This run uses the ASAP7 PDK with modified .lib files. The gates' delay, capacitance and power values were changed, so the results differ from those of the original ASAP7. The other PDK files (.lef, .gds, wire RC) are unchanged.

===== config.mk =====
export PLATFORM = asap7
export DESIGN_NAME = quotient_register
export DESIGN_NICKNAME = d
export VERILOG_FILES = /design/src/rtl/quotient_register.sv
export SDC_FILE = /design/constraint.sdc
export NUM_CORES = 1
export LEC_CHECK = 0
export ABC_AREA = 1
export BC_NLDM_LIB_FILES = /design/modified/asap7sc7p5t_AO_RVT_FF_nldm_211120.lib /design/modified/asap7sc7p5t_INVBUF_RVT_FF_nldm_220122.lib /design/modified/asap7sc7p5t_OA_RVT_FF_nldm_211120.lib /design/modified/asap7sc7p5t_SIMPLE_RVT_FF_nldm_211120.lib /design/modified/asap7sc7p5t_SEQ_RVT_FF_nldm_220123.lib
export BUFFER_PORTS_ARGS = -buffer_cell BUFx4_ASAP7_75t_R
export CELL_PAD_IN_SITES_DETAIL_PLACEMENT = 0
export CELL_PAD_IN_SITES_GLOBAL_PLACEMENT = 1
export CORE_ASPECT_RATIO = 0.6
export CORE_MARGIN = 2
export CORE_UTILIZATION = 36
export CORNER = BC
export CTS_CLUSTER_SIZE = 30
export DETAILED_ROUTE_END_ITERATION = 7
export PLACE_DENSITY_LB_ADDON = 0.1
export SETUP_SLACK_MARGIN = 40.0
export SKIP_LAST_GASP = 1
export SYNTH_ARGS = -nofsm -noshare
export SYNTH_HDL_FRONTEND = slang
export SYNTH_SLANG_ARGS = --single-unit

===== constraint.sdc =====
# times in ps, capacitances in fF
create_clock -name clk -period 140 [get_ports clk]
set_clock_uncertainty 5 [all_clocks]
set_input_delay 7 -clock clk [delete_from_list [all_inputs] [get_ports clk]]
set_output_delay 7 -clock clk [all_outputs]
set_load 5 [all_outputs]

===== src/rtl/quotient_register.sv =====
// quotient_register: iterative quotient/root accumulator for the MDR datapath.
// Each RUN cycle shifts ~rem_sign into quo. After N iterations it pulses done
// and returns to IDLE. N is DW for DIV, MULT and undefined encodings, and DW/2
// for ROOT. quo_x2 feeds the w_quo_X_a2 input of the quotient output mux.
// Optional feature: define QUO_ABORT_EN to add an 'abort' input, which cancels
// a running operation and clears the result.

package pkg_system_mdr;
  typedef enum logic [1:0] {
    MULT = 2'd0,
    DIV  = 2'd1,
    ROOT = 2'd2
  } mdr_op_e;
endpackage

module quotient_register
  import pkg_system_mdr::*;
#(
  parameter int DW = 16,
  parameter int CW = $clog2(DW) + 1
) (
  input  logic          clk,
  input  logic          rst,
  input  logic          start,
  input  logic [1:0]    op,
  input  logic          rem_sign,
`ifdef QUO_ABORT_EN
  input  logic          abort,
`endif
  output logic [DW-1:0] quo,
  output logic [DW-1:0] quo_x2,
  output logic [CW-1:0] count,
  output logic          busy,
  output logic          done,
  output logic          state_dbg
);

  // Handshake: start is a level that is sampled only on an IDLE edge. busy is
  // high from the accepting edge until the completing edge. done is a single
  // cycle pulse after the completing edge. Because that done cycle is already
  // IDLE, a start held in that cycle is accepted back-to-back.

  typedef enum logic {
    IDLE = 1'b0,
    RUN  = 1'b1
  } state_e;

  state_e        state;
  logic [1:0]    op_q;
  logic [CW-1:0] last_cnt;
  logic [DW-1:0] quo_next;

  // Count value on the edge before the completing edge.
  // ROOT needs DW/2 iterations. Every other encoding needs DW.
  always_comb begin
    last_cnt = CW'(DW - 1);
    if (op_q == 2'(ROOT)) last_cnt = CW'(DW / 2 - 1);
  end

  // Next quotient: MULT only tracks timing, so it keeps quo at zero.
  always_comb begin
    quo_next = {quo[DW-2:0], ~rem_sign};
    if (op_q == 2'(MULT)) quo_next = '0;
  end

  // Main FSM: accepts start, shifts quotient bits and completes after N steps.
  always_ff @(posedge clk or negedge rst) begin
    if (!rst) begin
      state <= IDLE;
      op_q  <= 2'(DIV);
      quo   <= '0;
      count <= '0;
      busy  <= 1'b0;
      done  <= 1'b0;
    end else begin
      case (state)
        IDLE: begin
          done <= 1'b0;
          if (start) begin
            op_q  <= op;
            quo   <= '0;
            count <= '0;
            busy  <= 1'b1;
            state <= RUN;
          end
        end
        RUN: begin
`ifdef QUO_ABORT_EN
          if (abort) begin
            quo   <= '0;
            count <= '0;
            busy  <= 1'b0;
            done  <= 1'b0;
            state <= IDLE;
          end else
`endif
          begin
            quo   <= quo_next;
            count <= count + 1'b1;
            if (count == last_cnt) begin
              done  <= 1'b1;
              busy  <= 1'b0;
              state <= IDLE;
            end
          end
        end
        default: state <= IDLE;
      endcase
    end
  end

  assign quo_x2    = {quo[DW-2:0], 1'b0};
  assign state_dbg = (state == RUN);

endmodule


===== asap7_excerpts/config.mk =====
# Excerpt of asap7/config.mk
# A value set with ?= is a default, which the design's own settings replace.
export DONT_USE_CELLS          = *x1p*_ASAP7* *xp*_ASAP7*
export DONT_USE_CELLS          += SDF* ICG*
export MIN_ROUTING_LAYER       ?= M2
export MIN_CLK_ROUTING_LAYER   ?= M4
export MAX_ROUTING_LAYER       ?= M7

===== asap7_excerpts/tech.lef =====
# Excerpt of asap7/lef/asap7_tech_1x_201209.lef
LAYER M1
  TYPE ROUTING ;
  DIRECTION VERTICAL ;
  PITCH 0.036 ;
  WIDTH 0.018 ;
END M1
LAYER M2
  TYPE ROUTING ;
  DIRECTION HORIZONTAL ;
  WIDTH 0.018 ;
  PITCH 0.045 0.036 ;
END M2
LAYER M3
  TYPE ROUTING ;
  DIRECTION VERTICAL ;
  PITCH 0.036 ;
  WIDTH 0.018 ;
END M3
LAYER M4
  TYPE ROUTING ;
  DIRECTION HORIZONTAL ;
  PITCH 0.048 ;
  WIDTH 0.024 ;
END M4
LAYER M5
  TYPE ROUTING ;
  DIRECTION VERTICAL ;
  PITCH 0.048 ;
  WIDTH 0.024 ;
END M5
LAYER M6
  TYPE ROUTING ;
  DIRECTION HORIZONTAL ;
  PITCH 0.064 ;
  WIDTH 0.032 ;
END M6
LAYER M7
  TYPE ROUTING ;
  DIRECTION VERTICAL ;
  PITCH 0.064 ;
  WIDTH 0.032 ;
  TYPE ROUTING ;
  DIRECTION VERTICAL ;
END M7
# Excerpt of asap7/lef/asap7sc7p5t_28_R_1x_220121a.lef
SITE asap7sc7p5t
  CLASS CORE ;
  SIZE 0.054 BY 0.270 ;
END asap7sc7p5t

===== asap7_excerpts/setRC.tcl =====
# Excerpt of asap7/setRC.tcl
# Resistance in kohm and capacitance in fF, per um of wire. Final timing uses extracted values instead.
set_layer_rc -layer M2 -resistance 4.62311E-02 -capacitance 1.84542E-01
set_layer_rc -layer M3 -resistance 3.63251E-02 -capacitance 1.53955E-01
set_layer_rc -layer M4 -resistance 2.03083E-02 -capacitance 1.89434E-01
set_layer_rc -layer M5 -resistance 1.93005E-02 -capacitance 1.71593E-01
set_layer_rc -layer M6 -resistance 1.18619E-02 -capacitance 1.76146E-01
set_layer_rc -layer M7 -resistance 1.25311E-02 -capacitance 1.47030E-01
set_wire_rc -signal -resistance 3.23151E-02 -capacitance 1.73323E-01
set_wire_rc -clock -resistance 5.13971E-02 -capacitance 1.44549E-01

===== asap7_excerpts/modified/cells.lib =====
/* modified .lib: these are not the original PDK's values */
/* An excerpt, not the whole library; the values are the modified ones that the flow read. Cells:
   for some kinds of gate, the type with the most instances after synthesis (run 1). It also covers
   part of the worst setup path after layout (run 1). Some of that path's arcs have their delay
   table, with only the index points near the path's slews and loads. The other tables are samples,
   cut to their first index points. Units and nominal conditions, the same in each file, are given
   once. Other cells, attributes and tables are omitted. */
/* /design/modified/asap7sc7p5t_AO_RVT_FF_nldm_211120.lib (modified) */
library (asap7sc7p5t_AO_RVT_FF_nldm_211120) {
  delay_model : table_lookup;
  capacitive_load_unit (1,ff);
  leakage_power_unit : "1pW";
  time_unit : "1ps";
  voltage_unit : "1V";
  input_threshold_pct_fall : 50;
  input_threshold_pct_rise : 50;
  nom_voltage : 0.77;
  output_threshold_pct_fall : 50;
  output_threshold_pct_rise : 50;
  slew_lower_threshold_pct_fall : 10;
  slew_lower_threshold_pct_rise : 10;
  slew_upper_threshold_pct_fall : 90;
  slew_upper_threshold_pct_rise : 90;
  lu_table_template (delay_template_7x7_x1) {
    variable_1 : input_net_transition;
    variable_2 : total_output_net_capacitance;
  }
  cell (AO21x2_ASAP7_75t_R) {
    area : 0.10206;
    leakage_power () {
      value : 87.2638;
    }
    pin (Y) {
      direction : output;
      function : "(A1 * A2) + (B)";
      timing () {
        related_pin : "A1";
        timing_sense : positive_unate;
        timing_type : combinational;
        cell_rise (delay_template_7x7_x1) {
          index_1 ("5, 10");
          index_2 ("1.44, 2.88");
          values ( \
            "12.7337, 14.8851", \
            "13.5212, 15.6722" \
          );
        }
      }
    }
    pin (A1) {
      direction : input;
      capacitance : 0.446137;
      rise_capacitance : 0.446137;
      fall_capacitance : 0.441293;
    }
    pin (A2) {
      direction : input;
      capacitance : 0.457602;
      rise_capacitance : 0.457547;
      fall_capacitance : 0.457602;
    }
    pin (B) {
      direction : input;
      capacitance : 0.457784;
      rise_capacitance : 0.452604;
      fall_capacitance : 0.457784;
    }
  }
}
/* /design/modified/asap7sc7p5t_INVBUF_RVT_FF_nldm_220122.lib (modified) */
library (asap7sc7p5t_INVBUF_RVT_FF_nldm_211120) {
  lu_table_template (delay_template_7x7_x1) {
    variable_1 : input_net_transition;
    variable_2 : total_output_net_capacitance;
  }
  power_lut_template (power_template_7x7_x1) {
    variable_1 : input_transition_time;
    variable_2 : total_output_net_capacitance;
  }
  cell (BUFx12f_ASAP7_75t_R) {
    area : 0.26244;
    pin (Y) {
      direction : output;
      function : "A";
      timing () {
        related_pin : "A";
        timing_sense : positive_unate;
        timing_type : combinational;
        cell_rise (delay_template_7x7_x1) {
          index_1 ("5, 10, 20");
          index_2 ("5.76, 11.52");
          values ( \
            "12.5934, 14.5829", \
            "14.2204, 16.2056", \
            "16.8828, 18.8909" \
          );
        }
      }
    }
    pin (A) {
      direction : input;
      capacitance : 1.87326;
      rise_capacitance : 1.87326;
      fall_capacitance : 1.86978;
    }
  }
  cell (BUFx2_ASAP7_75t_R) {
    area : 0.0729;
    leakage_power () {
      value : 57.4059;
    }
    pin (Y) {
      direction : output;
      function : "A";
      internal_power () {
        related_pin : "A";
        rise_power (power_template_7x7_x1) {
          index_1 ("5, 10");
          index_2 ("1.44, 2.88, 5.76");
          values ( \
            "0.245585, 0.256792, 0.268687", \
            "0.238234, 0.247992, 0.259316" \
          );
        }
      }
    }
    pin (A) {
      direction : input;
      capacitance : 0.41547;
      rise_capacitance : 0.41547;
      fall_capacitance : 0.415228;
    }
  }
  cell (BUFx6f_ASAP7_75t_R) {
    area : 0.1458;
    pin (Y) {
      direction : output;
      function : "A";
      timing () {
        related_pin : "A";
        timing_sense : positive_unate;
        timing_type : combinational;
        cell_rise (delay_template_7x7_x1) {
          index_1 ("5, 10, 20");
          index_2 ("2.88, 5.76");
          values ( \
            "11.9622, 13.7798", \
            "13.6481, 15.4565", \
            "16.3607, 18.1901" \
          );
        }
        cell_fall (delay_template_7x7_x1) {
          index_1 ("20, 40");
          index_2 ("2.88, 5.76");
          values ( \
            "17.5914, 19.3506", \
            "22.3145, 24.1713" \
          );
        }
      }
    }
    pin (A) {
      direction : input;
      capacitance : 0.959875;
      rise_capacitance : 0.959875;
      fall_capacitance : 0.957326;
    }
  }
  cell (INVx11_ASAP7_75t_R) {
    area : 0.18954;
    pin (Y) {
      direction : output;
      function : "!A";
      timing () {
        related_pin : "A";
        timing_sense : negative_unate;
        timing_type : combinational;
        cell_rise (delay_template_7x7_x1) {
          index_1 ("5, 10");
          index_2 ("5.76, 11.52, 23.04");
          values ( \
            "4.52632, 5.93283, 8.6132", \
            "5.65216, 7.3345, 10.0968" \
          );
        }
      }
    }
    pin (A) {
      direction : input;
      capacitance : 4.92374;
      rise_capacitance : 4.92374;
      fall_capacitance : 4.91852;
    }
  }
  cell (INVx1_ASAP7_75t_R) {
    area : 0.04374;
    leakage_power () {
      value : 23.8098;
    }
    pin (Y) {
      direction : output;
      function : "!A";
    }
    pin (A) {
      direction : input;
      capacitance : 0.478601;
      rise_capacitance : 0.478575;
      fall_capacitance : 0.478601;
    }
  }
}
/* /design/modified/asap7sc7p5t_OA_RVT_FF_nldm_211120.lib (modified) */
library (asap7sc7p5t_OA_RVT_FF_nldm_211120) {
  lu_table_template (delay_template_7x7_x1) {
    variable_1 : input_net_transition;
    variable_2 : total_output_net_capacitance;
  }
  cell (OAI21x1_ASAP7_75t_R) {
    area : 0.11664;
    leakage_power () {
      value : 82.4171;
    }
    pin (Y) {
      direction : output;
      function : "(!A1 * !A2) + (!B)";
      timing () {
        related_pin : "A1";
        timing_sense : negative_unate;
        timing_type : combinational;
        cell_rise (delay_template_7x7_x1) {
          index_1 ("5, 10, 20");
          index_2 ("0.72, 1.44");
          values ( \
            "8.15779, 10.2078", \
            "9.76859, 11.7865", \
            "12.4568, 14.9527" \
          );
        }
      }
    }
    pin (A1) {
      direction : input;
      capacitance : 1.16486;
      rise_capacitance : 1.16486;
      fall_capacitance : 1.15142;
    }
    pin (A2) {
      direction : input;
      capacitance : 1.01418;
      rise_capacitance : 1.01295;
      fall_capacitance : 1.01418;
    }
    pin (B) {
      direction : input;
      capacitance : 1.29616;
      rise_capacitance : 1.29557;
      fall_capacitance : 1.29616;
    }
  }
}
/* /design/modified/asap7sc7p5t_SIMPLE_RVT_FF_nldm_211120.lib (modified) */
library (asap7sc7p5t_SIMPLE_RVT_FF_nldm_250407) {
  lu_table_template (delay_template_7x7) {
    variable_1 : input_net_transition;
    variable_2 : total_output_net_capacitance;
  }
  power_lut_template (power_template_7x7) {
    variable_1 : input_transition_time;
    variable_2 : total_output_net_capacitance;
  }
  cell (AND3x1_ASAP7_75t_R) {
    area : 0.08748;
    cell_leakage_power : 29.6619;
    leakage_power () {
      value : 29.6619;
    }
    pin (Y) {
      direction : output;
      function : "(A * B * C)";
      timing () {
        related_pin : "A";
        timing_sense : positive_unate;
        timing_type : combinational;
        cell_rise (delay_template_7x7) {
          index_1 ("5, 10");
          index_2 ("0.72, 1.44");
          values ( \
            "16.6758, 19.386", \
            "18.0052, 20.7004" \
          );
        }
      }
      internal_power () {
        related_pin : "C";
        rise_power (power_template_7x7) {
          index_1 ("5, 10");
          index_2 ("0.72, 1.44");
          values ( \
            "0.296942, 0.305006", \
            "0.288187, 0.296164" \
          );
        }
      }
    }
    pin (A) {
      direction : input;
      capacitance : 0.483458;
      rise_capacitance : 0.482792;
      fall_capacitance : 0.483458;
    }
    pin (B) {
      direction : input;
      capacitance : 0.453211;
      rise_capacitance : 0.453211;
      fall_capacitance : 0.444944;
    }
    pin (C) {
      direction : input;
      capacitance : 0.477609;
      rise_capacitance : 0.477609;
      fall_capacitance : 0.468774;
    }
  }
  cell (NAND2x1_ASAP7_75t_R) {
    area : 0.08748;
    cell_leakage_power : 54.7671;
    leakage_power () {
      value : 54.7671;
    }
    pin (Y) {
      direction : output;
      function : "(!A) + (!B)";
      timing () {
        related_pin : "A";
        timing_sense : negative_unate;
        timing_type : combinational;
        cell_rise (delay_template_7x7) {
          index_1 ("5, 10");
          index_2 ("0.72, 1.44, 2.88");
          values ( \
            "7.44474, 9.36691, 13.1033", \
            "9.01822, 10.9519, 14.7137" \
          );
        }
      }
    }
    pin (A) {
      direction : input;
      capacitance : 0.712127;
      rise_capacitance : 0.712127;
      fall_capacitance : 0.689905;
    }
    pin (B) {
      direction : input;
      capacitance : 0.713163;
      rise_capacitance : 0.7121;
      fall_capacitance : 0.713163;
    }
  }
  cell (NOR2x1_ASAP7_75t_R) {
    area : 0.08748;
    cell_leakage_power : 30.7348;
    leakage_power () {
      value : 30.7348;
    }
    pin (Y) {
      direction : output;
      function : "(!A * !B)";
      timing () {
        related_pin : "A";
        timing_sense : negative_unate;
        timing_type : combinational;
        cell_rise (delay_template_7x7) {
          index_1 ("5, 10");
          index_2 ("0.72, 1.44, 2.88");
          values ( \
            "7.55087, 9.65316, 13.765", \
            "8.90717, 11.0766, 15.2089" \
          );
        }
      }
    }
    pin (A) {
      direction : input;
      capacitance : 1.02407;
      rise_capacitance : 0.989585;
      fall_capacitance : 1.02407;
    }
    pin (B) {
      direction : input;
      capacitance : 1.03794;
      rise_capacitance : 1.03794;
      fall_capacitance : 1.0361;
    }
  }
  cell (TIEHIx1_ASAP7_75t_R) {
    area : 0.04374;
    cell_leakage_power : 0.475665;
    leakage_power () {
      value : 0.475665;
    }
    pin (H) {
      direction : output;
      function : "1";
    }
  }
}
/* /design/modified/asap7sc7p5t_SEQ_RVT_FF_nldm_220123.lib (modified) */
library (asap7sc7p5t_SEQ_RVT_FF_nldm_220123) {
  lu_table_template (delay_template_7x7) {
    variable_1 : input_net_transition;
    variable_2 : total_output_net_capacitance;
  }
  power_lut_template (passive_power_template_7x1) {
    variable_1 : input_transition_time;
  }
  cell (DFFASRHQNx1_ASAP7_75t_R) {
    area : 0.37908;
    leakage_power () {
      value : 83.8952;
    }
    pin (QN) {
      direction : output;
      function : "IQN";
      timing () {
        related_pin : "CLK";
        timing_sense : non_unate;
        timing_type : rising_edge;
        cell_fall (delay_template_7x7) {
          index_1 ("10, 20, 40, 80");
          index_2 ("1.44, 2.88");
          values ( \
            "49.1141, 56.5046", \
            "52.3855, 59.7859", \
            "57.2372, 64.6269", \
            "63.6818, 71.0757" \
          );
        }
      }
    }
    pin (CLK) {
      direction : input;
      capacitance : 0.457868;
      rise_capacitance : 0.457868;
      fall_capacitance : 0.457692;
      internal_power () {
        when : "(!D * !RESETN * !SETN * !QN)";
        rise_power (passive_power_template_7x1) {
          index_1 ("5, 10");
          values ( \
            "0.30105, 0.296694" \
          );
        }
      }
    }
    pin (D) {
      direction : input;
      capacitance : 0.56732;
      rise_capacitance : 0.56732;
      fall_capacitance : 0.564665;
    }
    pin (RESETN) {
      direction : input;
      capacitance : 0.730647;
      rise_capacitance : 0.730647;
      fall_capacitance : 0.728276;
    }
    pin (SETN) {
      direction : input;
      capacitance : 1.05966;
      rise_capacitance : 1.05752;
      fall_capacitance : 1.05966;
    }
    ff (IQN,IQNN) {
      clear : "!SETN";
      clocked_on : "CLK";
      next_state : "!D";
      preset : "!RESETN";
    }
  }
}

(results with the modified .lib)
* After elaboration in Yosys (flattened, before gate mapping) *
Cells that the tools add are included.

storage, ports and cells
  input bits = 6
  output and inout bits = 40
  flip-flop bits (word level) = 26
  logic and storage cells = 30

operators by class
  multiplexer cells = 14
  reduce and logical (&&, ||, !) cells = 3
  eq/ne operators = 4
  bitwise logic cells = 2
  $add $sub $neg = 1

operators with widths
  operator                                                         count
  16-bit two-way mux                                               2
  16-bit one-hot mux with 2 select lines                           1
  5-bit one-hot mux with 2 select lines                            1
  1-bit one-hot mux with 2 select lines                            3
  5-bit by 1-bit adder with 5-bit output, second input constant    1
  5-bit by 4-bit == test with 1-bit output                         1
  1-bit two-way mux                                                5
  5-bit two-way mux                                                1
  4-bit two-way mux                                                1
  2-bit AND reduction                                              2
  2-bit == test, second input constant                             1
  2-bit logical NOT                                                1
  2-bit by 1-bit != test with 1-bit output, second input constant  1
  2-bit != test, second input constant                             1
  1-bit inverter                                                   2

* Depth between registers and ports, before layout *
Gate-level depths: netlist (run 1).

  word-level depth = 5
  depth in mapped cells = 6
  mapped depth without buffers = 6

* Least setup slack after synthesis (run 1) *
No wires, ideal clock.

  kind = register -> register
  start = reg state (netlist: state_dbg)
  end = reg quo[14]
  path buffers = 2
  cell stages (with the launch flop) = 6
  period minus slack after synthesis = 147.3 ps
  setup time = 17.1 ps
  setup slack = -7.3 ps
  data required time = 117.9 ps
  arrival = 125.2 ps
  cell sequence = DFFASRHQNx1 -> BUFx12f -> INVx11 -> OA21x2 -> BUFx6f -> AO21x2

on the way
  longest elaborated chain between the ends = 2
  elaborated cells on any way between the ends = 3
  those cells by class = 1 x eq/ne; 1 x mux; 1 x bitwise

ends and longest elaborated chain
  item                                                                     RTL line  source
  from (decl)                                                              48        state_e state;
  from (signal assigned)                                                   69        state <= IDLE;
  from (signal assigned)                                                   84        state <= RUN;
  from (signal assigned)                                                   103       state <= IDLE;
  1-bit inverter (no line)                                                 n/a
  16-bit one-hot mux with 2 select lines or 2-bit != test (tied branches)  n/a
  to (signal assigned)                                                     98        quo <= quo_next;
  to (decl)                                                                30        output logic [DW-1:0] quo,

Several ways; a longest one is shown, not always the timed one.
A chain may end at the register's enable or synchronous reset.

* Final worst setup path (run 1) *
  start = reg state (netlist: state_dbg)
  end = out state_dbg

RTL lines
  item       RTL line  source
  to (decl)  35        output logic state_dbg

No word-level cell between the ends.

* Use of the excerpt's cells after synthesis (run 1) *
instances and area
  library cell                   count  total area (µm²)
  INVx1                          29     1.268
  DFFASRHQNx1                    26     9.856
  BUFx2                          18     1.312
  AND3x1                         16     1.400
  NOR2x1                         11     0.962
  AO21x2                         10     1.021
  NAND2x1                        4      0.350
  OAI21x1                        2      0.233
  BUFx12f                        1      0.262
  INVx11                         1      0.190
  BUFx6f                         1      0.146
  TIEHIx1                        1      0.044
  types not in the excerpt (10)  24     2.566
  all cells                      144    19.610

* Worst setup path after layout (run 1), arc by arc *
Loads are pin plus wire capacitance. Wire resistance can move a delay away from a plain table lookup.

start of the path
  kind = register -> output
  launch clock arrival = 38.3 ps

arcs
  library cell  pins       edge in and out  input wire delay (ps)  input slew (ps)  load capacitance (fF)  arc delay (ps)  output arrival (ps)
  DFFASRHQNx1   CLK to QN  rise to fall     0.0                    33.7             1.72                   57.1            95.4
  BUFx6f        A to Y     fall to fall     0.1                    24.4             5.69                   20.2            115.7
  INVx11        A to Y     fall to rise     0.4                    9.6              2.39                   4.6             120.7
  BUFx6f        A to Y     rise to rise     0.2                    4.4              2.55                   11.5            132.4
  BUFx12f       A to Y     rise to rise     0.2                    6.3              5.30                   12.7            145.2

end of the path
  arrival = 146.0 ps
  data required time = 128.0 ps
  setup slack = -18.0 ps

(results with the modified .lib)
==> results of run 1 <==
-- cells in the mapped netlist --
cell         count
AND3x1          16
BUFx2           18
AOI22x1          1
INVx4            1
NOR2x1          11
TIEHIx1          1
BUFx12f          1
NAND3x1          1
NAND3x2          1
OA21x2           2
AOI21x1          6
TIELOx1          1
DFFASRHQNx1     26
INVx2            1
INVx11           1
INVx1           29
OAI21x1          2
AO21x1           9
AO21x2          10
BUFx6f           1
AND2x2           1
NAND2x1          4
-- power groups by stage --
stage / Combinational, mW / Sequential [mW] / Clock [mW]
floorplan: 0.701 / 0.385 / 0
global placement: 0.987 / 0.380 / 0
detailed placement: 0.993 / 0.382 / 0
CTS: 1.40 / 0.375 / 0.118
global route: 1.48 / 0.380 / 0.124
finish: 1.42 / 0.375 / 0.116
-- cell families after synthesis --
group / synth area share, %
AOI/OAI and AO/OA: 15.8
buffers and inverters: 17.0
DFF: 50.3
other: 0.446
and+or+nand+nor: 16.6
-- final cells by class --
class	instances	area [sq um]	share of cell area (%)
Clock buffer	3	0.219	0.673
Clock inverter	1	0.0875	0.269
Inverter	32	1.91	5.88
Multi-Input combinational cell	64	6.52	20.1
Sequential cell	26	9.86	30.3
Tap cell	40	1.17	3.59
Tie cell	27	1.18	3.64
Timing Repair Buffer	101	11.5	35.5
-- worst paths after layout --
check                                            to  slack (ps)  depth (start not counted)
worst max-delay path                      state_dbg         -18                          4
worst min-delay path               done$_DFFE_PN0P_           2                          4
worst max register to register   quo[3]$_DFFE_PN0P_         -16                          5
worst min register to register  quo[12]$_DFFE_PN0P_          48                          2
max in group asynchronous       op_q[0]$_DFFE_PN1P_          72                          4
min in group clk                 quo[0]$_DFFE_PN0P_           2                          5
-- timing repair --
item                       in CTS  in global routing
setup endpoints to repair      65                 65
gates resized for setup       103                  1
hold endpoints to repair       36                  0
setup buffers                  31                  5
pin swaps                       2                  0
cloned                          0                  0
hold buffers                   13                  0
-- worst min-delay path, cell delays in order --
cell and delay (ps):
BUFx2 10, BUFx2 12, BUFx4 17, BUFx2 36
-- flip-flops by register name, summed over array words and instances (netlist names) --
| signal | cells |
|---|---|
| count | 5 |
| busy | 1 |
| done | 1 |
| state_dbg | 1 |
| op_q | 2 |
| quo | 16 |
-- per-layer routing --
metal / global-route usage (%) / wire length (um) / vias up
M4: 2.73 / 62 / 28
M6: 0 / 0 / 0
M3: 7.60 / 221 / 98
M7: 0 / 0 / -
M5: 1.13 / 14 / 0
M1: - / - / 618
M2: 10.4 / 186 / 867
-- placed cells by master (no fill, tap or decap), types with 3 or more instances in the layout --
master,Yosys,layout
BUFx3,0,38
BUFx4,0,5
TIEHIx1,1,26
AOI21x1,6,6
AO21x2,10,10
INVx2,1,18
DFFASRHQNx1,26,26
BUFx6f,1,42
NAND2x1,4,3
AO21x1,9,9
INVx1,29,10
AND3x1,16,16
BUFx2,18,16
NOR2x1,11,10
-- per-stage QoR --
stage	power (mW)	worst slack (ps)	hold slack, ps
detailed placement	1.37	-3.94	8.58
global placement	1.37	-1.70	8.34
CTS	1.89	-17.7	0.780
floorplan	1.09	-6.88	-28.2
finish	1.92	-18.0	2.02
global route	1.98	-23.5	1.44
==> results by group, run 1 <==
Clock tree
  • Max Root-Sink Buffers: 2
  • CTS buffer count: 3
  • CTS HTree Levels: 1
  • Latest clock arrival within the worst-skew pair: 39 ps
  • TritonCTS Sinks: 26
  • Root Buffer: BUFx2
  • CTS tree: done
  • CTS clk-pin slew, worst paths: 34 ps

Worst setup path
  • Buf/Inv on CP: 4
  • Kind of critical path: flop to output port
  • Worst path arrival time: 146 ps
  • Setup crit start: state_dbg$_DFF_PN0_
  • Crit path max-delay cell type: DFFASRHQNx1
  • Crit path cell chain: BUFx6f > INVx11 > BUFx6f > BUFx12f
  • Top delay family on crit path: flip-flops
  • Worst R2R Start: state_dbg$_DFF_PN0_
  • Worst-path maximum fanout: 3
  • Worst setup SP type: flop
  • Slowest cell delay on critical path: 57 ps
  • Worst EP required: 128 ps
  • Endpoint kind of the worst setup timing path: output port
  • CP most frequent cell: BUFx6f

Global routing
  • Vias in the first global route: 1510
  • Largest net degree at the start of global routing: 27
  • Grt total ovfl: 0
  • Total track usage: 4.42%
  • First-pass GRT wire length: 751 um

Yosys
  • Netlist Area Pre-Place: 19.6 sq um
  • Netlist cell types: 22
  • Synth area leaders: DFFASRHQNx1 (50%), AND3x1 (7.1%), BUFx2 (6.7%), INVx1 (6.5%), AO21x2 (5.2%)
  • Synth warnings: 1
  • Seq/Total Area, Yosys: 50.3%
  • Flops & latches, synth: 26
  • Largest area contributor in the netlist: DFFASRHQNx1
  • Post-synthesis cell count: 144
  • Avg Inst Size Synth: 0.136 sq um
  • Yosys top cell area share: 50.3%

Place
  • Dpl cell area: 25.5 sq um
  • HPWL after DPL: 339 um
  • I/O Buffers: 44
  • GP Congestion: 0.522
  • Dpl cells: 241

Pwr
  • Peak VDD IR: 24400 uV
  • Static leakage: 14.1 nW
  • Sequential share of power: 19.6%
  • PwrDens: 59000 nW/um^2
  • Internal power: 1.15 mW
  • Switching Power: 0.768 mW
  • Clk pwr share: 6.1%
  • Sw Share: 40.1%
  • Combinational Power Share: 74.4%

Job
  • Max_cap viols: 0

Layout
  • Fin nets: 261
  • Synth-to-layout area growth: 65.7%
  • Fillers: 279
  • Final core occ: 63.7%
  • N_diodes: 0
  • Fin area: 32.5 sq um
  • Share of cells above drive strength 1: 56.3%
  • Post-Layout Cell Count: 294

Die
  • Die Y: 9.72 um
  • Starting density of the core: 38.4%
  • Die Width: 13.5 um
  • IO Pins: 46
  • Die Area: 131 sq um
  • Area of the core: 51.0 sq um
  • Site Rows: 20

STA
  • Worst Max-Slew Pin Slew: 93.2 ps
  • Relative slew slack: 70.9%
  • Crit share post-route: 113%
  • Max Transition Viols Final: 0
  • RSZ-0062 raised after global routing: true
  • Fmax: 6330 MHz
  • Final setup margin: -18.0 ps
  • Final hold viol count: 0
  • Min Tclk post-route: 158 ps
  • Setup violations, final: 25
  • Final setup TNS: -288 ps

Drt
  • Routed Wire Length: 484 um
  • Pre-Repair DR Iteration Count: 2
  • Via count: 1611
  • DRT iter0 DRCs: 13
  • Post-route antenna net violation count: 0
  • Wire per inst: 1.65 um
  • Vias/cell: 5.48
  • Residual DRC: 0

Hold path
  • HP Class: input port to async pin

Status
  • Failing checks: setup timing
  • Status: finished with violations
Note: power is estimated with default switching activity, not from simulation.
==> inputs of run 2 (changes only) <==
Settings changed: PLACE_DENSITY_LB_ADDON 0.1 to 0.05.
(results with the modified .lib)
==> run 2 against run 1 <==
Net effect:
- critical path type unchanged
- setup slack better by 2.7 ps
- first-iteration DRC count rose to 3.1 times the previous value
- clock power is essentially flat
- die area unchanged
- critical path depth unchanged
- largest power group unchanged
- the flow still finishes with violations (setup timing)
- combinational power barely moved
- sequential cell count unchanged
- largest cell class unchanged
==> results by group, run 2 (synthesis gave the netlist of run 1 again) <==
Clock tree
  • Root Buffer: BUFx2
  • Max Root-Sink Buffers: 2
  • TritonCTS Sinks: 26
  • CTS tree: done
  • CTS buffer count: 3
  • Latest clock arrival within the worst-skew pair: 38 ps
  • CTS HTree Levels: 1
  • CTS clk-pin slew, worst paths: 32 ps

Worst setup path
  • Kind of critical path: flop to output port
  • Worst EP required: 128 ps
  • Worst setup SP type: flop
  • Endpoint kind of the worst setup timing path: output port
  • Worst path arrival time: 143 ps
  • Worst-path maximum fanout: 3

Drt
  • Wire per inst: 1.63 um
  • Pre-Repair DR Iteration Count: 2
  • Residual DRC: 0
  • Routed Wire Length: 476 um
  • Vias/cell: 5.37
  • Post-route antenna net violation count: 0
  • DRT iter0 DRCs: 40
  • Via count: 1569

Layout
  • Synth-to-layout area growth: 64.2%
  • Share of cells above drive strength 1: 56.3%
  • N_diodes: 0
  • Commonest cells after routing, fill and taps aside: BUFx6f (43), BUFx3 (34), DFFASRHQNx1 (26), TIEHIx1 (26), INVx2 (19)
  • Max reg flops: 16
  • Reg with most FFs: quo
  • Fin area: 32.2 sq um
  • Top Registers: quo x16, count x5, op_q x2
  • Most common cell after layout, fill and taps aside: BUFx6f
  • Fin nets: 259

STA
  • Max Transition Viols Final: 0
  • Setup violations, final: 25
  • Relative slew slack: 71.2%
  • Fmax: 6440 MHz
  • Final setup margin: -15.3 ps
  • RSZ-0062 raised after global routing: true
  • Final hold viol count: 0
  • Crit share post-route: 111%
  • Min Tclk post-route: 155 ps
  • Worst Max-Slew Pin Slew: 92.0 ps

Die
  • Starting density of the core: 38.4%
  • Die Area: 131 sq um
  • Area of the core: 51.0 sq um
  • IO Pins: 46
  • Site Rows: 20
  • Die Y: 9.72 um
  • Die Width: 13.5 um

Status
  • Failing checks: setup timing
  • Status: finished with violations

Global routing
  • Largest net degree at the start of global routing: 27
  • First-pass GRT wire length: 752 um
  • Vias in the first global route: 1502
  • Total track usage: 4.42%
  • Grt total ovfl: 0

Pwr
  • Static leakage: 13.9 nW
  • Peak VDD IR: 22600 uV
  • Overall power: 1.90 mW
  • PwrDens: 58900 nW/um^2

Hold path
  • HP Class: input port to async pin

Place
  • Place WS: -7.03 ps
  • GP Congestion: 0.524
  • Dpl cell area: 25.5 sq um
  • HPWL after DPL: 340 um
  • I/O Buffers: 44

Job
  • Max_cap viols: 0
==> run 2: final cells by class <==
class	count	area, sq um
repair buffers	98	11.2
tie cells	27	1.18
flip-flops and latches	26	9.86
inverters	32	1.92
fillers	271	18.8
multi-input cells	65	6.62
clock buffers	3	0.219
clock inverters	1	0.0875
well taps	40	1.17
==> run 2: path summary, 6_finish.rpt <==
check | start | endpoint | slack (ps) | cells past startpoint
setup reg to reg | state_dbg$_DFF_PN0_ | done$_DFFE_PN0P_ | -13 | 6
hold / removal | rst | done$_DFFE_PN0P_ | 5 | 4
min in group clk | start | state_dbg$_DFF_PN0_ | 7 | 5
max in group asynchronous | rst | op_q[0]$_DFFE_PN1P_ | 71 | 4
hold reg to reg | quo[8]$_DFFE_PN0P_ | quo[9]$_DFFE_PN0P_ | 46 | 2
setup / recovery | state_dbg$_DFF_PN0_ | state_dbg | -15 | 4
==> run 2: worst max-delay path, stage by stage, from the launching register on <==
cell	delay, ps
DFFASRHQNx1	56
BUFx6f	20
INVx11	5
BUFx6f	11
BUFx12f	13
==> run 2: per-layer routing <==
layer	global-route usage, %	routed length (um)	vias up
M6	0	0	0
M3	8.44	225	80
M1	-	-	616
M5	1.19	14	0
M7	0	0	-
M2	9.64	189	848
M4	2.37	47	25
==> run 2: repair_timing <==
action,CTS,global route
pin swaps,1,2
resized for setup,106,0
hold endpoints to repair,35,1
hold buffers,13,1
setup endpoints to repair,65,65
setup buffers,26,5
cloned,1,0
==> run 2: power breakdown <==
| group | leakage, nW | switching (mW) | internal (mW) |
|---|---|---|---|
| registers | 1.24 | 0.0430 | 0.333 |
| logic | 12.5 | 0.647 | 0.761 |
| clock network | 0.134 | 0.0790 | 0.0352 |
==> run 2: through the flow <==
| stage | instances | utilization (%) | hold WS (ps) | TNS (ps) |
|---|---|---|---|---|
| final | 292 | 63.1 | 5.42 | -198 |
| after global routing | 292 | 63.1 | 6.03 | -303 |
| after CTS | 286 | 62.1 | 0.0597 | -194 |
| after detailed placement | 242 | 50.0 | 8.82 | -98.5 |
| after global placement | 242 | 50.0 | 8.46 | -66.3 |
| after floorplan | 169 | - | -28.2 | -71.8 |
==> inputs of run 3 (changes only) <==
Settings changed: CORE_UTILIZATION 36 to 37, CTS_BUF_LIST set to BUFx8_ASAP7_75t_R.
(results with the modified .lib)
==> run 3 against run 2 <==
Net effect:
- the flow finishes with violations (hold timing, setup timing)
- sequential share of layout area down 0.38 points
- sequential cell count unchanged
- clock power up 69%
- clock-buffer cell count stayed put
- critical path depth is the same
- global-route usage barely moved
- fmax grew 3.7%
- cell count down 0.68%
- register-to-register slack improved by 6 ps
- worst hold slack got worse by 6.1 ps
- routed wire length shrank 3.6%
==> results by group, run 3 (synthesis gave the netlist of run 1 again) <==
Status
  • Status: finished with violations
  • Failing checks: hold timing, setup timing

Global routing
  • Grt total ovfl: 0
  • Largest net degree at the start of global routing: 27
  • Total track usage: 4.41%
  • First-pass GRT wire length: 734 um
  • Vias in the first global route: 1459

Drt
  • Pre-Repair DR Iteration Count: 3
  • Vias/cell: 5.39
  • DRT iter0 DRCs: 37
  • Via count: 1563
  • Routed Wire Length: 459 um
  • Wire per inst: 1.58 um
  • Residual DRC: 0
  • Post-route antenna net violation count: 0

Die
  • IO Pins: 46
  • Die Y: 9.64 um
  • Die Area: 129 sq um
  • Area of the core: 50.4 sq um
  • Starting density of the core: 38.9%
  • Site Rows: 20
  • Die Width: 13.4 um

STA
  • RSZ-0062 raised after global routing: true
  • Worst Max-Slew Pin Slew: 90.6 ps
  • Setup violations, final: 21
  • Hold slack: -0.678 ps
  • Max Transition Viols Final: 0
  • Min Tclk post-route: 150 ps
  • Final setup margin: -9.77 ps
  • Relative slew slack: 71.7%
  • Final setup TNS: -87.3 ps
  • Crit share post-route: 107%
  • Fmax: 6680 MHz
  • Final hold viol count: 2

Layout
  • Final core occ: 64.7%
  • Multi-input logic area: 6.62 sq um
  • Fin nets: 257
  • Share of cells above drive strength 1: 55.6%
  • Max reg flops: 16
  • Synth-to-layout area growth: 66.3%
  • Post-Layout Cell Count: 290
  • Commonest cells after routing, fill and taps aside: BUFx6f (44), BUFx3 (34), DFFASRHQNx1 (26), TIEHIx1 (26), INVx2 (18)
  • Register area: 9.86 sq um
  • Top Registers: quo x16, count x5, op_q x2
  • N_diodes: 0
  • Fillers: 279
  • Most common cell after layout, fill and taps aside: BUFx6f
  • Reg with most FFs: quo

Worst setup path
  • Worst EP required: 128 ps
  • Worst setup SP type: flop
  • Reg2Reg Depth: 7
  • Kind of critical path: flop to output port
  • Endpoint kind of the worst setup timing path: output port
  • Worst path arrival time: 138 ps
  • Worst-path maximum fanout: 4
  • Reg2reg setup slack: -6 ps

Place
  • I/O Buffers: 44
  • Place WS: -5.58 ps
  • Dpl cells: 241
  • HPWL after DPL: 325 um
  • GP Congestion: 0.516

Job
  • Max_cap viols: 0

Clock tree
  • Max Root-Sink Buffers: 2
  • TritonCTS Sinks: 26
  • Root Buffer: BUFx8
  • CTS buffer count: 3
  • CTS clk-pin slew, worst paths: 14 ps
  • CTS tree: done
  • CTS HTree Levels: 1
  • Latest clock arrival within the worst-skew pair: 37 ps

Pwr
  • PwrDens: 62000 nW/um^2
  • Static leakage: 14.5 nW
  • Peak VDD IR: 23400 uV

Hold path
  • HP Class: input port to async pin
[run 3: changes by cell type in the layout (fill, tap and decap cells not counted), sizes merged]
cell | previous run | this run
BUF | 101 | 99
[run 3: where the power goes]
part	switching [mW]	internal (mW)	leakage [nW]
Combinational	0.644	0.805	12.9
Sequential	0.0455	0.335	1.24
Clock	0.0844	0.109	0.349
Total	0.773	1.25	14.5
[run 3: per-stage QoR]
| stage | total power, mW | cell area (sq um) |
|---|---|---|
| 3_3_place_gp | 1.36 | 25.4 |
| 4_1_cts | 1.99 | 32.1 |
| 2_1_floorplan | 1.09 | 20.7 |
| 6_report | 2.02 | 32.6 |
| 3_5_place_dp | 1.36 | 25.4 |
| 5_1_grt | 2.09 | 32.6 |
[run 3: layer usage]
layer	wire length (um)	part of all wire, %	track usage [%]
M2	188	41	9.80
M3	202	44	8.07
M4	50	11	2.41
M5	18	3.9	1.32
M6	0	0	0
M7	0	0	0
[run 3: area by class of cell]
class,instances,share of cell area (%)
repair buffers,96,34.6
flip-flops and latches,26,30.2
multi-input cells,65,20.3
inverters,32,5.86
tie cells,27,3.62
well taps,40,3.58
clock buffers,3,1.61
clock inverters,1,0.268
[run 3: repair_timing]
item | CTS | global route
endpoints found under the hold margin | 34 | 0
gates cloned | 1 | 0
setup buffers | 29 | 5
pin swaps | 4 | 3
hold buffers | 10 | 0
gates resized for setup | 105 | 3
setup endpoints to repair | 65 | 65
[run 3: critical path: stages, from the launching register on]
cell and delay (ps):
DFFASRHQNx1 51, BUFx6f 20, INVx11 5, BUFx12f 12, BUFx12f 12
[run 3: path summary, 6_finish.rpt]
path / from / to
max: state_dbg$_DFF_PN0_ / state_dbg
min: rst / done$_DFFE_PN0P_
max reg2reg: state_dbg$_DFF_PN0_ / count[1]$_DFFE_PN0P_
min reg2reg: quo[9]$_DFFE_PN0P_ / quo[10]$_DFFE_PN0P_
max in group asynchronous: rst / op_q[0]$_DFFE_PN1P_
min in group clk: op[0] / op_q[0]$_DFFE_PN1P_
